`src/rtl/hazard_ctrl.sv`:
```
// -----------------------------------------------------------------------------
// hazard_ctrl
// Hazard controller and scheduler for the 5-stage RV64I pipeline.
//
// Responsibilities:
//   - Load-use detection, branch/jump redirect handling, data-memory waits.
//   - Per-stage stall and flush controls (FlushE clears the D/E register).
//   - Execute-stage operand forwarding selects.
//   - Memory-wait state machine with a watchdog that latches a sticky error
//     on a hung bus.
//
// Parameters:
//   MEM_TIMEOUT : MEM_WAIT cycles allowed before the watchdog fires
//                 (0 disables the watchdog)
//   CNT_W       : width of the performance counters
//
// Ports:
//   clk, rst                    clock, asynchronous active-high reset
//   Rs1_D, Rs2_D                decode-stage source registers
//   Rs1_E, Rs2_E, Rd_E          execute-stage register fields
//   ResultSrc_E                 execute result select (2'b01 = load)
//   PCSrc_E                     redirect resolved in E
//   Rd_M, Rd_W                  destination registers in M and W
//   RegWrite_M, RegWrite_W      register write enables in M and W
//   dmem_req_M, dmem_ready      data-memory request / completion
//   StallF/D/E/M                hold the F, D, E and M registers
//   FlushD/E/W                  bubble into F/D, D/E and M/W registers
//   ForwardA_E, ForwardB_E      00 = regfile, 01 = W result, 10 = M ALU result
//   mem_busy                    FSM is in MEM_WAIT
//   mem_err                     sticky watchdog error
//   stall_cnt, flush_cnt        performance counters
//
// Build option:
//   HAZARD_PERF_CNT_EN : when defined, stall_cnt counts StallD cycles and
//   flush_cnt counts FlushD cycles (both saturating). When undefined no
//   counter flops exist and both ports read zero.
// -----------------------------------------------------------------------------
module hazard_ctrl #(
  parameter int MEM_TIMEOUT = 256,
  parameter int CNT_W       = 32
) (
  input  logic             clk,
  input  logic             rst,
  input  logic [4:0]       Rs1_D,
  input  logic [4:0]       Rs2_D,
  input  logic [4:0]       Rs1_E,
  input  logic [4:0]       Rs2_E,
  input  logic [4:0]       Rd_E,
  input  logic [1:0]       ResultSrc_E,
  input  logic             PCSrc_E,
  input  logic [4:0]       Rd_M,
  input  logic [4:0]       Rd_W,
  input  logic             RegWrite_M,
  input  logic             RegWrite_W,
  input  logic             dmem_req_M,
  input  logic             dmem_ready,
  output logic             StallF,
  output logic             StallD,
  output logic             StallE,
  output logic             StallM,
  output logic             FlushD,
  output logic             FlushE,
  output logic             FlushW,
  output logic [1:0]       ForwardA_E,
  output logic [1:0]       ForwardB_E,
  output logic             mem_busy,
  output logic             mem_err,
  output logic [CNT_W-1:0] stall_cnt,
  output logic [CNT_W-1:0] flush_cnt
);

  localparam logic [1:0] RUN      = 2'd0;
  localparam logic [1:0] MEM_WAIT = 2'd1;
  localparam logic [1:0] ERR      = 2'd2;

  // Wide enough to hold MEM_TIMEOUT itself, at least one bit.
  localparam int               WAIT_W    = $clog2(MEM_TIMEOUT + 2);
  localparam logic [WAIT_W-1:0] TIMEOUT_V = WAIT_W'(MEM_TIMEOUT);
  localparam logic              WD_EN     = (MEM_TIMEOUT != 0);

  logic [1:0]        state_r;
  logic [1:0]        state_nxt_s;
  logic [WAIT_W-1:0] wait_cnt_r;
  logic [WAIT_W-1:0] wait_cnt_nxt_s;
  logic              mem_err_r;
  logic              mem_err_nxt_s;
  logic              lw_stall_s;
  logic              mem_stall_s;

  // Forward select for one execute operand; the younger M result beats W.
  function automatic logic [1:0] fwd_sel(
    input logic [4:0] rs,
    input logic [4:0] rd_m,
    input logic       we_m,
    input logic [4:0] rd_w,
    input logic       we_w
  );
    logic [1:0] sel;
    if (we_m && (rd_m != 5'd0) && (rd_m == rs)) begin
      sel = 2'b10;
    end else if (we_w && (rd_w != 5'd0) && (rd_w == rs)) begin
      sel = 2'b01;
    end else begin
      sel = 2'b00;
    end
    return sel;
  endfunction

  // Hazard terms and stall/flush controls; a memory stall overrides everything.
  always_comb begin
    lw_stall_s  = (ResultSrc_E == 2'b01) && (Rd_E != 5'd0) &&
                  ((Rd_E == Rs1_D) || (Rd_E == Rs2_D));
    mem_stall_s = (state_r == ERR) || (dmem_req_M && !dmem_ready);
    StallF = 1'b0;
    StallD = 1'b0;
    StallE = 1'b0;
    StallM = 1'b0;
    FlushD = 1'b0;
    FlushE = 1'b0;
    FlushW = 1'b0;
    if (mem_stall_s) begin
      // A pending redirect stays in frozen E and is applied on release.
      StallF = 1'b1;
      StallD = 1'b1;
      StallE = 1'b1;
      StallM = 1'b1;
      FlushW = 1'b1;
    end else begin
      StallF = lw_stall_s && !PCSrc_E;
      StallD = lw_stall_s && !PCSrc_E;
      FlushD = PCSrc_E;
      FlushE = PCSrc_E || lw_stall_s;
    end
  end

  // Operand forwarding selects.
  always_comb begin
    ForwardA_E = fwd_sel(Rs1_E, Rd_M, RegWrite_M, Rd_W, RegWrite_W);
    ForwardB_E = fwd_sel(Rs2_E, Rd_M, RegWrite_M, Rd_W, RegWrite_W);
  end

  // Memory-wait FSM next state, wait counter and watchdog.
  always_comb begin
    state_nxt_s    = state_r;
    wait_cnt_nxt_s = wait_cnt_r;
    mem_err_nxt_s  = mem_err_r;
    case (state_r)
      RUN: begin
        if (dmem_req_M && !dmem_ready) begin
          state_nxt_s    = MEM_WAIT;
          wait_cnt_nxt_s = {{(WAIT_W-1){1'b0}}, 1'b1};
        end else begin
          state_nxt_s = RUN;
        end
      end
      MEM_WAIT: begin
        // Ready on the timeout cycle wins over the watchdog.
        if (dmem_ready) begin
          state_nxt_s    = RUN;
          wait_cnt_nxt_s = {WAIT_W{1'b0}};
        end else if (WD_EN && (wait_cnt_r == TIMEOUT_V)) begin
          state_nxt_s   = ERR;
          mem_err_nxt_s = 1'b1;
        end else if (wait_cnt_r != {WAIT_W{1'b1}}) begin
          wait_cnt_nxt_s = wait_cnt_r + {{(WAIT_W-1){1'b0}}, 1'b1};
        end else begin
          wait_cnt_nxt_s = wait_cnt_r;
        end
      end
      ERR: begin
        state_nxt_s = ERR;
      end
      default: begin
        // Unreachable encoding: fail safe into the frozen error state.
        state_nxt_s   = ERR;
        mem_err_nxt_s = 1'b1;
      end
    endcase
  end

  // FSM, wait counter and error flag registers.
  always_ff @(posedge clk or posedge rst) begin
    if (rst) begin
      state_r    <= RUN;
      wait_cnt_r <= {WAIT_W{1'b0}};
      mem_err_r  <= 1'b0;
    end else begin
      state_r    <= state_nxt_s;
      wait_cnt_r <= wait_cnt_nxt_s;
      mem_err_r  <= mem_err_nxt_s;
    end
  end

  assign mem_busy = (state_r == MEM_WAIT);
  assign mem_err  = mem_err_r;

`ifdef HAZARD_PERF_CNT_EN
  logic [CNT_W-1:0] stall_cnt_r;
  logic [CNT_W-1:0] flush_cnt_r;

  // Saturating counters of decode-stall and decode-flush cycles.
  always_ff @(posedge clk or posedge rst) begin
    if (rst) begin
      stall_cnt_r <= {CNT_W{1'b0}};
      flush_cnt_r <= {CNT_W{1'b0}};
    end else begin
      if (StallD && (stall_cnt_r != {CNT_W{1'b1}})) begin
        stall_cnt_r <= stall_cnt_r + {{(CNT_W-1){1'b0}}, 1'b1};
      end else begin
        stall_cnt_r <= stall_cnt_r;
      end
      if (FlushD && (flush_cnt_r != {CNT_W{1'b1}})) begin
        flush_cnt_r <= flush_cnt_r + {{(CNT_W-1){1'b0}}, 1'b1};
      end else begin
        flush_cnt_r <= flush_cnt_r;
      end
    end
  end

  assign stall_cnt = stall_cnt_r;
  assign flush_cnt = flush_cnt_r;
`else
  assign stall_cnt = {CNT_W{1'b0}};
  assign flush_cnt = {CNT_W{1'b0}};
`endif

endmodule
```
`config.mk`:
```
export PLATFORM = asap7
export DESIGN_NAME = hazard_ctrl
export DESIGN_NICKNAME = d
export VERILOG_FILES = /design/src/rtl/hazard_ctrl.sv
export SDC_FILE = /design/constraint.sdc
export NUM_CORES = 1
export LEC_CHECK = 0
export ABC_AREA = 1
export BUFFER_PORTS_ARGS = -buffer_cell BUFx2_ASAP7_75t_R
export CORE_MARGIN = 3
export CORE_UTILIZATION = 50
export CORNER = BC
export DETAILED_ROUTE_END_ITERATION = 6
export GPL_ROUTABILITY_DRIVEN = 1
export GPL_TIMING_DRIVEN = 0
export PLACE_DENSITY = 0.9
export SLEW_MARGIN = 10
export SYNTH_ARGS = -nofsm -noshare
export SYNTH_HDL_FRONTEND = slang
export SYNTH_SLANG_ARGS = --single-unit
```
`constraint.sdc`:
```
# times in ps, capacitances in fF
create_clock -name clk -period 510 [get_ports clk]
set_input_delay 25.5 -clock clk [delete_from_list [all_inputs] [get_ports clk]]
set_output_delay 25.5 -clock clk [all_outputs]
set_load 0.5 [all_outputs]
```
# ---- Yosys cells after proc, flatten, opt, wreduce, memory -nomap -nowiden
# Cells that the tools add are included.
dict set report totals {
  reg_bits 12
  out_inout_bits 77
  elab_cells 65
}
dict set report classes {
  n_reduce_logical 23
  addsub 1
  mux 20
  eq_ne 17
  n_bitwise 1
}
# cell count
set ops {}
lappend ops {{2-to-1 mux 9 bit} 4}
lappend ops {{equality test 5 bit} 6}
lappend ops {{case mux 9 bit (2 select lines)} 1}
lappend ops {{nonzero test 5 bit} 3}
lappend ops {{logical AND 1 bit} 10}
lappend ops {{adder 9 x 1 -> 9 bit (second input constant)} 1}
lappend ops {{equality test 9 bit (second input constant)} 1}
lappend ops {{2-to-1 mux 1 bit} 9}
lappend ops {{!= test 9 bit (second input constant)} 1}
lappend ops {{2-to-1 mux 2 bit} 4}
lappend ops {{!= test 3 x 2 -> 1 bit (second input constant)} 2}
lappend ops {{equality test 2 x 1 -> 1 bit (second input constant)} 2}
lappend ops {{!= test 2 bit (second input constant)} 2}
lappend ops {{case mux 2 bit (2 select lines)} 1}
lappend ops {{AND reduction 4 bit} 1}
lappend ops {{logical OR 1 bit} 3}
lappend ops {{!= test 3 bit (second input constant)} 1}
lappend ops {{AND reduction 3 bit} 1}
lappend ops {{equality test 2 bit (second input constant)} 1}
lappend ops {{logical NOT 1 bit} 2}
lappend ops {{logical NOT 2 bit} 1}
lappend ops {{!= test 2 x 1 -> 1 bit (second input constant)} 1}
lappend ops {{case mux 1 bit (2 select lines)} 1}
lappend ops {{nonzero test 2 bit} 1}
lappend ops {{2 further kinds} 2}

# ---- Depth between registers and ports, before layout
# Gate-level depths: netlist of run 1.
dict set report logic_depth {
  word_depth 5
  ltp_mapped 8
  depth_no_buf 7
}

# ---- Least setup slack after synthesis of run 1
# OpenSTA, ideal clock, no wires.
dict set report synth_path {
  path_type {register -> register}
  startpoint {reg wait_cnt_r[1]}
  endpoint {reg wait_cnt_r[1]}
  arrival_ps 162.3
  path_stages_with_launch 8
  path_buffers 0
  path_slack_ps 332.3
  path_cell_list {DFFASRHQNx1 -> NOR2x2 -> NAND2x2 -> NOR2x2 -> NAND2x2 -> AOI21x1 -> NOR2x2 -> OAI21x1}
}
dict set report synth_via {
  elab_chain_cells 5
  elab_cells_between_ends 10
  cone_classes {add/sub: 1; eq/ne: 4; mux: 4; reduce/logical: 1}
}
# element line
set synth_lines {}
lappend synth_lines {{start, declared} 83} ;# logic [WAIT_W-1:0] wait_cnt_r;
lappend synth_lines {{start signal, assigned} 185} ;# wait_cnt_r <= {WAIT_W{1'b0}};
lappend synth_lines {{start signal, assigned} 189} ;# wait_cnt_r <= wait_cnt_nxt_s;
lappend synth_lines {{adder 9 x 1 -> 9 bit} 165} ;# wait_cnt_nxt_s = wait_cnt_r + {{(WAIT_W-1){1'b0}}, 1'b1};
lappend synth_lines {{2-to-1 mux 9 bit} 164} ;# end else if (wait_cnt_r != {WAIT_W{1'b1}}) begin
lappend synth_lines {{2-to-1 mux 9 bit} 161} ;# end else if (WD_EN && (wait_cnt_r == TIMEOUT_V)) begin
lappend synth_lines {{2-to-1 mux 9 bit} 158} ;# if (dmem_ready) begin
lappend synth_lines {{case mux 9 bit (2 select lines)} 147} ;# case (state_r)
# Several ways; a longest one is shown, not always the timed one. The select of a mux whose other input is x is not followed.
# A chain may end at the register's enable or synchronous reset.

# ---- Final worst setup path of run 1
dict set report layout_path {
  startpoint {reg state_r[0]}
  endpoint {out StallF}
}
dict set report layout_via {
  elab_chain_cells 3
}
# element line
set layout_lines {}
lappend layout_lines {{start, declared} 81} ;# logic [1:0] state_r;
lappend layout_lines {{start signal, assigned} 188} ;# state_r <= state_nxt_s;
lappend layout_lines {{equality test 2 bit} 113} ;# mem_stall_s = (state_r == ERR) || (dmem_req_M && !dmem_ready);
lappend layout_lines {{logical OR 1 bit} 113}
lappend layout_lines {{2-to-1 mux 1 bit} 121} ;# if (mem_stall_s) begin
lappend layout_lines {{end, declared} 57} ;# output logic StallF,
# No other way between the ends.

==> results of run 1 <==
## worst min-delay path by stage
| stage | to | depth (start not counted) | slack [ps] |
|---|---|---|---|
| 3_3_place_gp | state_r[0] | 2 | 43 |
| 5_1_grt | wait_cnt_r[1] | 2 | 11 |
| 2_1_floorplan | mem_err | 1 | 27 |
| 6_report | mem_err | 2 | 9 |
| 3_5_place_dp | mem_err | 2 | 44 |
| 4_1_cts | wait_cnt_r[1] | 2 | 10 |
## cell usage after synthesis
| cell type | number |
|---|---|
| INVx3 | 1 |
| XOR2x2 | 11 |
| NOR3x1 | 6 |
| OAI21x1 | 17 |
| BUFx4f | 2 |
| AO21x1 | 4 |
| DFFASRHQNx1 | 12 |
| XNOR2x2 | 19 |
| NAND2x1 | 23 |
| NAND2x2 | 3 |
| INVx4 | 1 |
| OA21x2 | 2 |
| AO22x1 | 1 |
| OR3x1 | 1 |
| NOR2x1 | 13 |
| INVx1 | 19 |
| TIEHIx1 | 1 |
| AND3x4 | 1 |
| AND2x2 | 4 |
| BUFx2 | 67 |
| AOI21x1 | 7 |
| AOI211x1 | 1 |
| NOR2x2 | 7 |
| OR5x1 | 1 |
| INVx2 | 1 |
| AND3x1 | 4 |
| OR4x1 | 2 |
| TIELOx1 | 1 |
| NAND3x1 | 3 |
## sequential cells by signal, summed over array words and instances, names as in the netlist
register,cells
mem_err,1
state_r,2
wait_cnt_r,9
## layout make-up
cell class                 instances  area (um2)  share of cell area (%)
buffer                            69       5.118                   14.27
clock buffer                       4      0.3937                   1.098
timing repair buffer              56       4.082                   11.38
tap                               52       1.516                   4.228
inverter                          22       1.050                   2.927
tie                               76       3.324                   9.268
sequential                        12       4.549                   12.68
multi-input combinational        130       15.83                   44.15
## kinds of logic (layout without fill, tap and decap cells)
family	count (synthesis)	after routing	synth area share [%]
and+or+nand+nor	68	68	27.64
DFF	12	12	17.08
AOI/OAI and AO/OA	32	32	13.74
other	2	76	0.3284
buffers and inverters	91	151	23.15
xor gates and xnor gates	30	30	18.06
## power breakdown
group | total, mW | internal [mW] | switching, mW
registers | 0.0481 | 0.0379 | 0.0102
clock network | 0.0290 | 0.0167 | 0.0123
logic | 0.125 | 0.0624 | 0.0627
## per-layer routing
| metal | GRT usage, % | up-vias | wire (um) |
|---|---|---|---|
| M4 | 6.074 | 78 | 180 |
| M7 | 0 | - | 0 |
| M5 | 4.166 | 4 | 111 |
| M1 | - | 859 | - |
| M6 | 0 | 0 | 0 |
| M2 | 6.630 | 960 | 176 |
| M3 | 8.510 | 171 | 284 |
==> metrics.md, run 1 <==
| Metric | Value |
|---|---|
| Crit path max fanout | 5 |
| Register area share after synthesis | 17.08% |
| Status | finished clean |
| CTS clk-pin slew, worst paths | roughly 17 ps |
| GRT overflow | 0 |
| Pin count of the biggest net entering global routing | 13 |
| Avg Cell Area, Syn | 0.1134 um2 |
| Most frequent cells in the layout | BUFx2, TIELOx1, NAND2x1, INVx1, XNOR2x2 |
| Most common cell after layout, fill and taps aside | BUFx2 |
| Total power | 0.2022 mW |
| Hold/Removal Path Class | in2async |
| Design Area, Final | 35.87 um2 |
| Total GRT Usage | 5.012% |
| Crit path launch | state_r[0] |
| Worst skew pair latency | 30 ps |
| First-pass GRT wire length | about 1.1 mm |
| Vias in the first global route | ~2000 |
| Root Buffer | BUFx2 |
| CTS tree | done |
| Tmin final | 209.3 ps |
| Startpoint types | flop |
| Starting DRT DRC Count | 43 |
| Reg2reg setup slack | 314 ps |
| Dpl cells | approximately 420 |
| Clock Tree Buf Depth | 2 |
| Pins Over Slew Limit | 0 |
| RSZ-0062 raised after global routing | no |
| Total CTS buffers | 3 |
| Starting Density | between 50% and 60% |
| Worst path depth | 6 |
| Pwr Density | between 5000 and 6000 nW/um2 |
| Critical Path RT | 485 ps |
| Worst Tran Pin Value | around 76 ps |
| ANT cells | 0 |
| Sink Count | 12 |
| Slowest CP cell | DFFASRHQNx1 |
| Die Width | 13.30 um |
| Routability congestion estimate | ~0.54 |
| Pre-CTS WS | ~320 ps |
| Crit path to | StallF |
| Post-DRT Antenna Nets | 0 |
| Max Freq | 4778 MHz |
| FF-to-FF Start | wait_cnt_r[1] |
| WHS | 8.734 ps |
| Setup TNS | 0 ps |
| Max Cap Violations | 0 |
| Post-synth top area share | 18.34% |
| Final setup fails | 0 |
| Placeable core area | 50.80 um2 |
| Peak supply drop | 0.001509 V |
| Seq cells post-synth | 12 |
| Post-route DRC | 0 |
| Buffers & Inverters on Critical Path | 3 |
| HPWL Detailed | between 700 and 800 um |
| Crit path cell chain | INVx1 > OA21x2 > AND2x2 > AOI21x1 > BUFx2 > BUFx2 |
| Crit Path Category | reg2out |
| Layout Utilization | 70.61% |
| Share of cells above drive strength 1 | roughly half |
| Die area | 176.8 um2 |
| Slew HR | 76.40% |
| Fin nets | 414 |
| Finished Layout Cells | 421 |
| Largest cells by area after synthesis | BUFx2, DFFASRHQNx1, XNOR2x2 |
| Max stage delay on crit path | 54 ps |
| Filler instances | 292 |
| Resized cells post-CTS | 0 |
| Skew final | about 1.9 ps |
| Most used cell, CP | BUFx2 |
| WL per Instance | approximately 1.8 um |
| Reg2reg end | wait_cnt_r[8] |
| Port bufs | 56 |
| Total number of vias | 2072 |
| Setup WS post-layout | between 300 and 400 ps |
| I/O Pins | 121 |
| Synth Instances | 235 |
| Final wirelength | 754 um |
| CTS H-Tree Depth | 1 |
| Delay-heaviest family, CP | flip-flops |
| Postcts setup bufs | 0 |
| Critical Path AT | 184 ps |
| Yosys cell types | 29 |
| Vias/cell | 4.922 |
| Post-synth top area cell | BUFx2 |
| Placed inst area | 35.47 um2 |
| Crit end category | primary output |
| Worst reg2reg path depth | 7 |
| Die Y | 13.30 um |
| Row cnt | 26 |
| Hold_buf cts | 0 |
| Final period util | 41.04% |
| Synthesis-to-finish area growth | 34.65% |
| Syn Std Cell Area | 26.64 um2 |
| DR pass1 iterations | 2 |
| Warnings from Yosys | 1 |
| Leakage | approximately 21 nW |
| Final hold vios | 0 |
No activity file was read; power rests on OpenSTA's default activity.
==> run 2: changes to the inputs <==
--- a/config.mk
+++ b/config.mk
@@ -5,15 +5,15 @@
 export SDC_FILE = /design/constraint.sdc
 export NUM_CORES = 1
 export LEC_CHECK = 0
-export ABC_AREA = 1
+export ABC_AREA = 0
 export BUFFER_PORTS_ARGS = -buffer_cell BUFx2_ASAP7_75t_R
 export CORE_MARGIN = 3
-export CORE_UTILIZATION = 50
+export CORE_UTILIZATION = 44
 export CORNER = BC
 export DETAILED_ROUTE_END_ITERATION = 6
 export GPL_ROUTABILITY_DRIVEN = 1
 export GPL_TIMING_DRIVEN = 0
-export PLACE_DENSITY = 0.9
+export PLACE_DENSITY = 0.84
 export SLEW_MARGIN = 10
 export SYNTH_ARGS = -nofsm -noshare
 export SYNTH_HDL_FRONTEND = slang
==> constraint.sdc (replaced) <==
# times in ps, capacitances in fF
create_clock -name clk -period 200 [get_ports clk]
set_input_delay 10 -clock clk [delete_from_list [all_inputs] [get_ports clk]]
set_output_delay 10 -clock clk [all_outputs]
set_load 0.5 [all_outputs]
==> metrics.md, run 2 <==
| Metric | Value |
|---|---|
| Max Freq | ~5000 MHz |
| Asr flop ratio synth | 100.0% |
| Crit Path Category | reg2reg |
| Synth Instances | 203 |
| Worst Tran Pin Value | about 74 ps |
| Final setup fails | 0 |
| ANT cells | 0 |
| Largest cells by area after synthesis | BUFx2, XNOR2x2, DFFASRHQNx1 |
| Final hold vios | 0 |
| Startpoint types | flop |
| Vias/cell | a little over 5 |
| Largest Register | wait_cnt_r |
| Final period util | 98.46% |
| Peak supply drop | 0.001765 V |
| Total number of vias | 1977 |
| Top FF cell, synth | DFFASRHQNx1 |
| Clock share of power | 20.9% |
| Reg2reg setup slack | slightly above 3 ps |
| Warnings from Yosys | 1 |
| Skew final | 1.795 ps |
| Syn Std Cell Area | 23.04 um2 |
| Setup WS post-layout | about 3.1 ps |
| Worst skew pair latency | approximately 30 ps |
| Row cnt | 25 |
| Tmin final | 196.9 ps |
| Avg Cell Area, Syn | 0.1135 um2 |
| Cell with the most instances after synthesis | BUFx2 |
| Yosys cell types | 31 |
| Synthesized-area fraction occupied by xor and xnor cells | 20.89% |
| WHS | approximately 1.9 ps |
| Buffers & Inverters on Critical Path | 0 |
| Routability congestion estimate | 0.5273 |
| Post-synth top cells | BUFx2, XNOR2x2, INVx1 |
| RSZ-0062 raised after global routing | no |
| Share of cells above drive strength 1 | 54.39% |
| Resized cells post-CTS | 0 |
| WL per Instance | about 1.9 um |
| Wire length on M2 | 132 um |
| Leakage | between 20 and 25 nW |
| Critical Path RT | 218 ps |
| Pin count of the biggest net entering global routing | 13 |
| Clock Tree Buf Depth | 2 |
| Final wirelength | between 700 and 800 um |
| CTS H-Tree Depth | 1 |
| Total GRT Usage | 5.002% |
| Hold/Removal Path Class | in2reg |
| Slew HR | roughly three quarters |
| Sw Share | 29.82% |
| Power share of the combinational group | between 40% and 50% |
| Max stage delay on crit path | 47 ps |
| Vias in the first global route | a little under 2000 |
| Total CTS buffers | 3 |
| Pins Over Slew Limit | 0 |
| P_int | about 0.16 mW |
| Die area | 175.2 um2 |
| Starting Density | 47.52% |
| Sink Count | 12 |
| Most frequent cells in the layout | BUFx2, TIELOx1, XNOR2x2, INVx1 |
| M3 wire length | around 320 um |
| Max Cap Violations | 0 |
| Critical Path AT | 215 ps |
| Complex-gate fraction of the synthesized area | 12.41% |
| Post-synth top area cell | BUFx2 |
| Seq cells post-synth | 12 |
| Root Buffer | BUFx2 |
| Synthesis-to-finish area growth | 41.27% |
| Total power | 0.2351 mW |
| Crit path cell chain | OR4x2 > OR5x1 > AO21x2 > OA211x2 > OAI22x1 |
| Routed length on M4 | 180 um |
| GRT overflow | 0 |
| Max reg flops | 9 |
| DR pass1 iterations | 4 |
| HPWL Detailed | approximately 710 um |
| Filler instances | ~300 |
| Crit path max fanout | 8 |
| Post-route DRC | 0 |
| Net switching power figure | 0.07009 mW |
| Port bufs | 56 |
| Post-synth top area share | 21.20% |
| Status | finished clean |
| Pre-CTS WS | -9.680 ps |
| Die Y | 13.24 um |
| Pwr Density | roughly 7200 nW/um2 |
| Fin nets | 388 |
| Placeable core area | 48.48 um2 |
| Largest family of logic cells by synthesized area | buffers and inverters |
| Register area share after synthesis | 19.75% |
| Post-DRT Antenna Nets | 0 |
| Crit end category | flop |
| CTS tree | done |
| First-pass GRT wire length | 1.082 mm |
| Die Width | approximately 13 um |
| Most common cell after layout, fill and taps aside | BUFx2 |
| Delay-heaviest family, CP | compound AO/OA/AOI/OAI gates |
| Starting DRT DRC Count | 34 |
| I/O Pins | 121 |
| Post-synthesis simple-gate area fraction | a little over a fifth |
| CTS clk-pin slew, worst paths | 16 ps |
| Post-synthesis adder-cell area fraction | 0% |
| Sequential share of power | 30.8% |
| Slowest CP cell | DFFASRHQNx1 |
-- run 2: metal layers --
layer / global-route usage (%) / up-vias
M3: 9.402 / 180
M7: 0 / -
M6: 0 / 0
M4: 6.189 / 99
M5: 4.662 / 2
M1: - / 813
M2: 5.031 / 883
-- run 2: metrics by stage --
| stage | utilization [%] | cells | instance area, um2 | setup TNS [ps] |
|---|---|---|---|---|
| after global placement | 65.62 | 383 | 31.81 | -33.57 |
| after CTS | 66.95 | 391 | 32.46 | 0 |
| final | 67.13 | 392 | 32.54 | 0 |
| after global routing | 67.13 | 392 | 32.54 | 0 |
| after detailed placement | 65.62 | 383 | 31.81 | -31.58 |
| after floorplan | - | 277 | 26.27 | -0.4498 |
-- run 2: logic make-up after synthesis --
group / Yosys count
buffers and inverters: 84
and+or+nand+nor: 50
xor gates and xnor gates: 30
AOI/OAI and AO/OA: 25
DFF: 12
other: 2
-- run 2: final timing paths --
check / start / end / cells past startpoint
worst max-delay path: wait_cnt_r[0] / wait_cnt_r[2] / 5
worst min-delay path: dmem_req_M / state_r[0] / 2
worst max register to register: wait_cnt_r[0] / wait_cnt_r[2] / 5
worst min register to register: mem_err / mem_err / 1
max in group asynchronous: rst / wait_cnt_r[8] / 3
min in group asynchronous: rst / wait_cnt_r[4] / 3
-- run 2: cell type report --
class | instances | area, um2 | share of cell area [%]
multi-input cells | 105 | 12.57 | 38.62
plain buffers | 70 | 5.176 | 15.90
repair buffers | 62 | 4.593 | 14.11
flip-flops and latches | 12 | 4.549 | 13.98
tie cells | 76 | 3.324 | 10.22
well taps | 50 | 1.458 | 4.480
inverters | 14 | 0.6561 | 2.016
clock buffers | 3 | 0.2187 | 0.6720
-- run 2: what timing repair did --
item / in CTS / in global routing
hold endpoints to repair: 12 / 0
pin swaps: 0 / 1
setup endpoints to repair: 5 / 1
hold buffers: 1 / 0
setup buffers: 4 / 1
cloned: 0 / 0
-- run 2: worst register-to-register path, stage by stage, from the launching register on --
cell         delay [ps]
DFFASRHQNx1          47
OR4x2                38
OR5x1                28
AO21x2               26
OA211x2              35
OAI22x1              10
-- run 2: power by group through the flow --
| stage | logic, mW | clock network, mW | registers, mW |
|---|---|---|---|
| 3_3_place_gp | 0.108 | 0 | 0.0744 |
| 5_1_grt | 0.121 | 0.0531 | 0.0723 |
| 6_report | 0.114 | 0.0490 | 0.0724 |
| 4_1_cts | 0.110 | 0.0499 | 0.0724 |
| 3_5_place_dp | 0.109 | 0 | 0.0744 |
| 2_1_floorplan | 0.0788 | 0 | 0.0744 |
==> run 3: changes to the inputs <==
--- a/config.mk
+++ b/config.mk
@@ -8,12 +8,13 @@
 export ABC_AREA = 0
 export BUFFER_PORTS_ARGS = -buffer_cell BUFx2_ASAP7_75t_R
 export CORE_MARGIN = 3
-export CORE_UTILIZATION = 44
+export CORE_UTILIZATION = 29
 export CORNER = BC
 export DETAILED_ROUTE_END_ITERATION = 6
 export GPL_ROUTABILITY_DRIVEN = 1
 export GPL_TIMING_DRIVEN = 0
-export PLACE_DENSITY = 0.84
+export PLACE_DENSITY = 0.61
+export SETUP_SLACK_MARGIN = 30.0
 export SLEW_MARGIN = 10
 export SYNTH_ARGS = -nofsm -noshare
 export SYNTH_HDL_FRONTEND = slang
==> metrics.md, run 3 (synthesis gave the netlist of run 2 again) <==
| Metric | Value |
|---|---|
| Critical Path AT | a little over 200 ps |
| Register area | roughly 4.5 um2 |
| Largest Register | wait_cnt_r |
| GRT overflow | 0 |
| Max Freq | ~5400 MHz |
| P_int | approximately 0.19 mW |
| Root Buffer | BUFx2 |
| HPWL Detailed | 691.4 um |
| Reg2reg end | wait_cnt_r[2] |
| Max reg flops | 9 |
| Post-route DRC | 0 |
| Final period util | between 90 and 100% |
| Crit path max fanout | 8 |
| Die Y | around 15 um |
| Sink Count | 12 |
| Wire length on M2 | 166 um |
| Status | finished clean |
| Placeable core area | between 70 and 80 um2 |
| Max Cap Violations | 0 |
| Setup WS post-layout | roughly 14 ps |
| Power share of the combinational group | between 40% and 50% |
| Pre-CTS WS | -10.95 ps |
| CTS tree | done |
| Pwr Density | 7780 nW/um2 |
| Setup TNS | 0 ps |
| Worst skew pair latency | between 30 and 40 ps |
| DR pass1 iterations | 2 |
| Leakage | 23.50 nW |
| Finished Layout Cells | 412 |
| First-pass GRT wire length | 1.085 mm |
| Dpl cells | 397 |
| Startpoint types | flop |
| Crit Path Category | reg2reg |
| WL per Instance | 1.837 um |
| Pins Over Slew Limit | 0 |
| Net switching power figure | 0.07464 mW |
| Reg2reg setup slack | approximately 14 ps |
| Vias in the first global route | 1898 |
| M3 wire length | 276 um |
| Sequential share of power | between 20% and 30% |
| CTS clk-pin slew, worst paths | 19 ps |
| Multi-input gate area | 12.57 um2 |
| Post-DRT Antenna Nets | 0 |
| Total power | between 0.2 and 0.3 mW |
| Hold Crit Endpoint | state_r[1] |
| Total GRT Usage | approximately 3.9% |
| Port bufs | 56 |
| Slew HR | 75.97% |
| Skew final | 2.561 ps |
| Sw Share | between 20% and 30% |
| Starting DRT DRC Count | 28 |
| Clock Tree Buf Depth | 2 |
| ANT cells | 0 |
| Worst hold path cell count | 3 |
| Die Width | 14.91 um |
| FF-to-FF Start | wait_cnt_r[1] |
| Share of cells above drive strength 1 | 55.46% |
| Synthesis-to-finish area growth | 46.21% |
| Pin count of the biggest net entering global routing | 13 |
| Most common cell after layout, fill and taps aside | BUFx2 |
| Hold Startpoint | dmem_ready |
| CTS H-Tree Depth | 1 |
| Routed length on M4 | between 150 and 200 um |
| Most frequent cells in the layout | BUFx2, TIELOx1, XNOR2x2, BUFx3 |
| Final wirelength | roughly 760 um |
| Fin nets | just under 400 |
| Filler instances | 429 |
| Starting Density | 30.11% |
| Critical Path RT | around 220 ps |
| Peak supply drop | 0.001688 V |
| I/O Pins | 121 |
| Worst reg2reg path depth | 5 |
| Routability congestion estimate | ~0.52 |
| Final setup fails | 0 |
| Vias/cell | 4.983 |
| WHS | ~1.2 ps |
| Worst Tran Pin Value | between 70 and 80 ps |
| Crit end category | flop |
| Hold/Removal Path Class | in2reg |
| Total number of vias | 2053 |
| Clock share of power | 29.0% |
| Row cnt | 32 |
| Die area | 222.4 um2 |
| Total CTS buffers | 3 |
| Final hold vios | 0 |
| Tmin final | ~190 ps |
| RSZ-0062 raised after global routing | yes |
[run 3: worst max-delay path by stage]
stage / end / startpoint / cells past startpoint / slack [ps]
global placement: wait_cnt_r[2] / wait_cnt_r[0] / 5 / -11
global route: wait_cnt_r[2] / wait_cnt_r[1] / 5 / 10
floorplan: wait_cnt_r[2] / wait_cnt_r[0] / 5 / -0.3
detailed placement: wait_cnt_r[2] / wait_cnt_r[0] / 5 / -11
finish: wait_cnt_r[2] / wait_cnt_r[1] / 5 / 14
CTS: wait_cnt_r[2] / wait_cnt_r[1] / 5 / 14
[run 3: layout make-up]
cell class / instances / share of cell area, %
tie cells: 76 / 9.870
multi-input cells: 105 / 37.32
plain buffers: 70 / 15.58
clock buffers: 4 / 1.169
flip-flops and latches: 12 / 13.51
repair buffers: 67 / 15.02
inverters: 14 / 1.991
well taps: 64 / 5.541
[run 3: critical path, stage by stage, from the launching register on]
cell and delay [ps]:
DFFASRHQNx1 47, OR4x2 34, OR5x1 26, AO21x2 25
OA211x2 32, OAI22x1 10
[run 3: power groups by stage]
stage	Sequential, mW	Combinational, mW	Clock, mW
final	0.0722	0.114	0.0761
after global routing	0.0721	0.122	0.0798
after CTS	0.0722	0.110	0.0768
after detailed placement	0.0744	0.109	0
after global placement	0.0744	0.109	0
after floorplan	0.0744	0.0788	0
[run 3: metrics by stage]
stage | cell area [um2] | utilization [%]
2_1_floorplan | 26.27 | -
3_3_place_gp | 32.22 | 42.11
3_5_place_dp | 32.22 | 42.11
4_1_cts | 33.62 | 43.94
5_1_grt | 33.68 | 44.02
6_report | 33.68 | 44.02
[run 3: repair_timing]
item | CTS | global route
setup endpoints to repair | 12 | 12
pin swaps | 8 | 2
gates cloned | 0 | 0
hold buffers | 2 | 0
setup buffers | 9 | 0
resized for setup | 4 | 4
endpoints found under the hold margin | 13 | 0
[run 3: per-layer routing]
metal  track usage, %  vias up
M3              6.487      180
M4              4.749       93
M6                  0        0
M1                  -      824
M2              4.713      952
M7                  0        -
M5              4.170        4
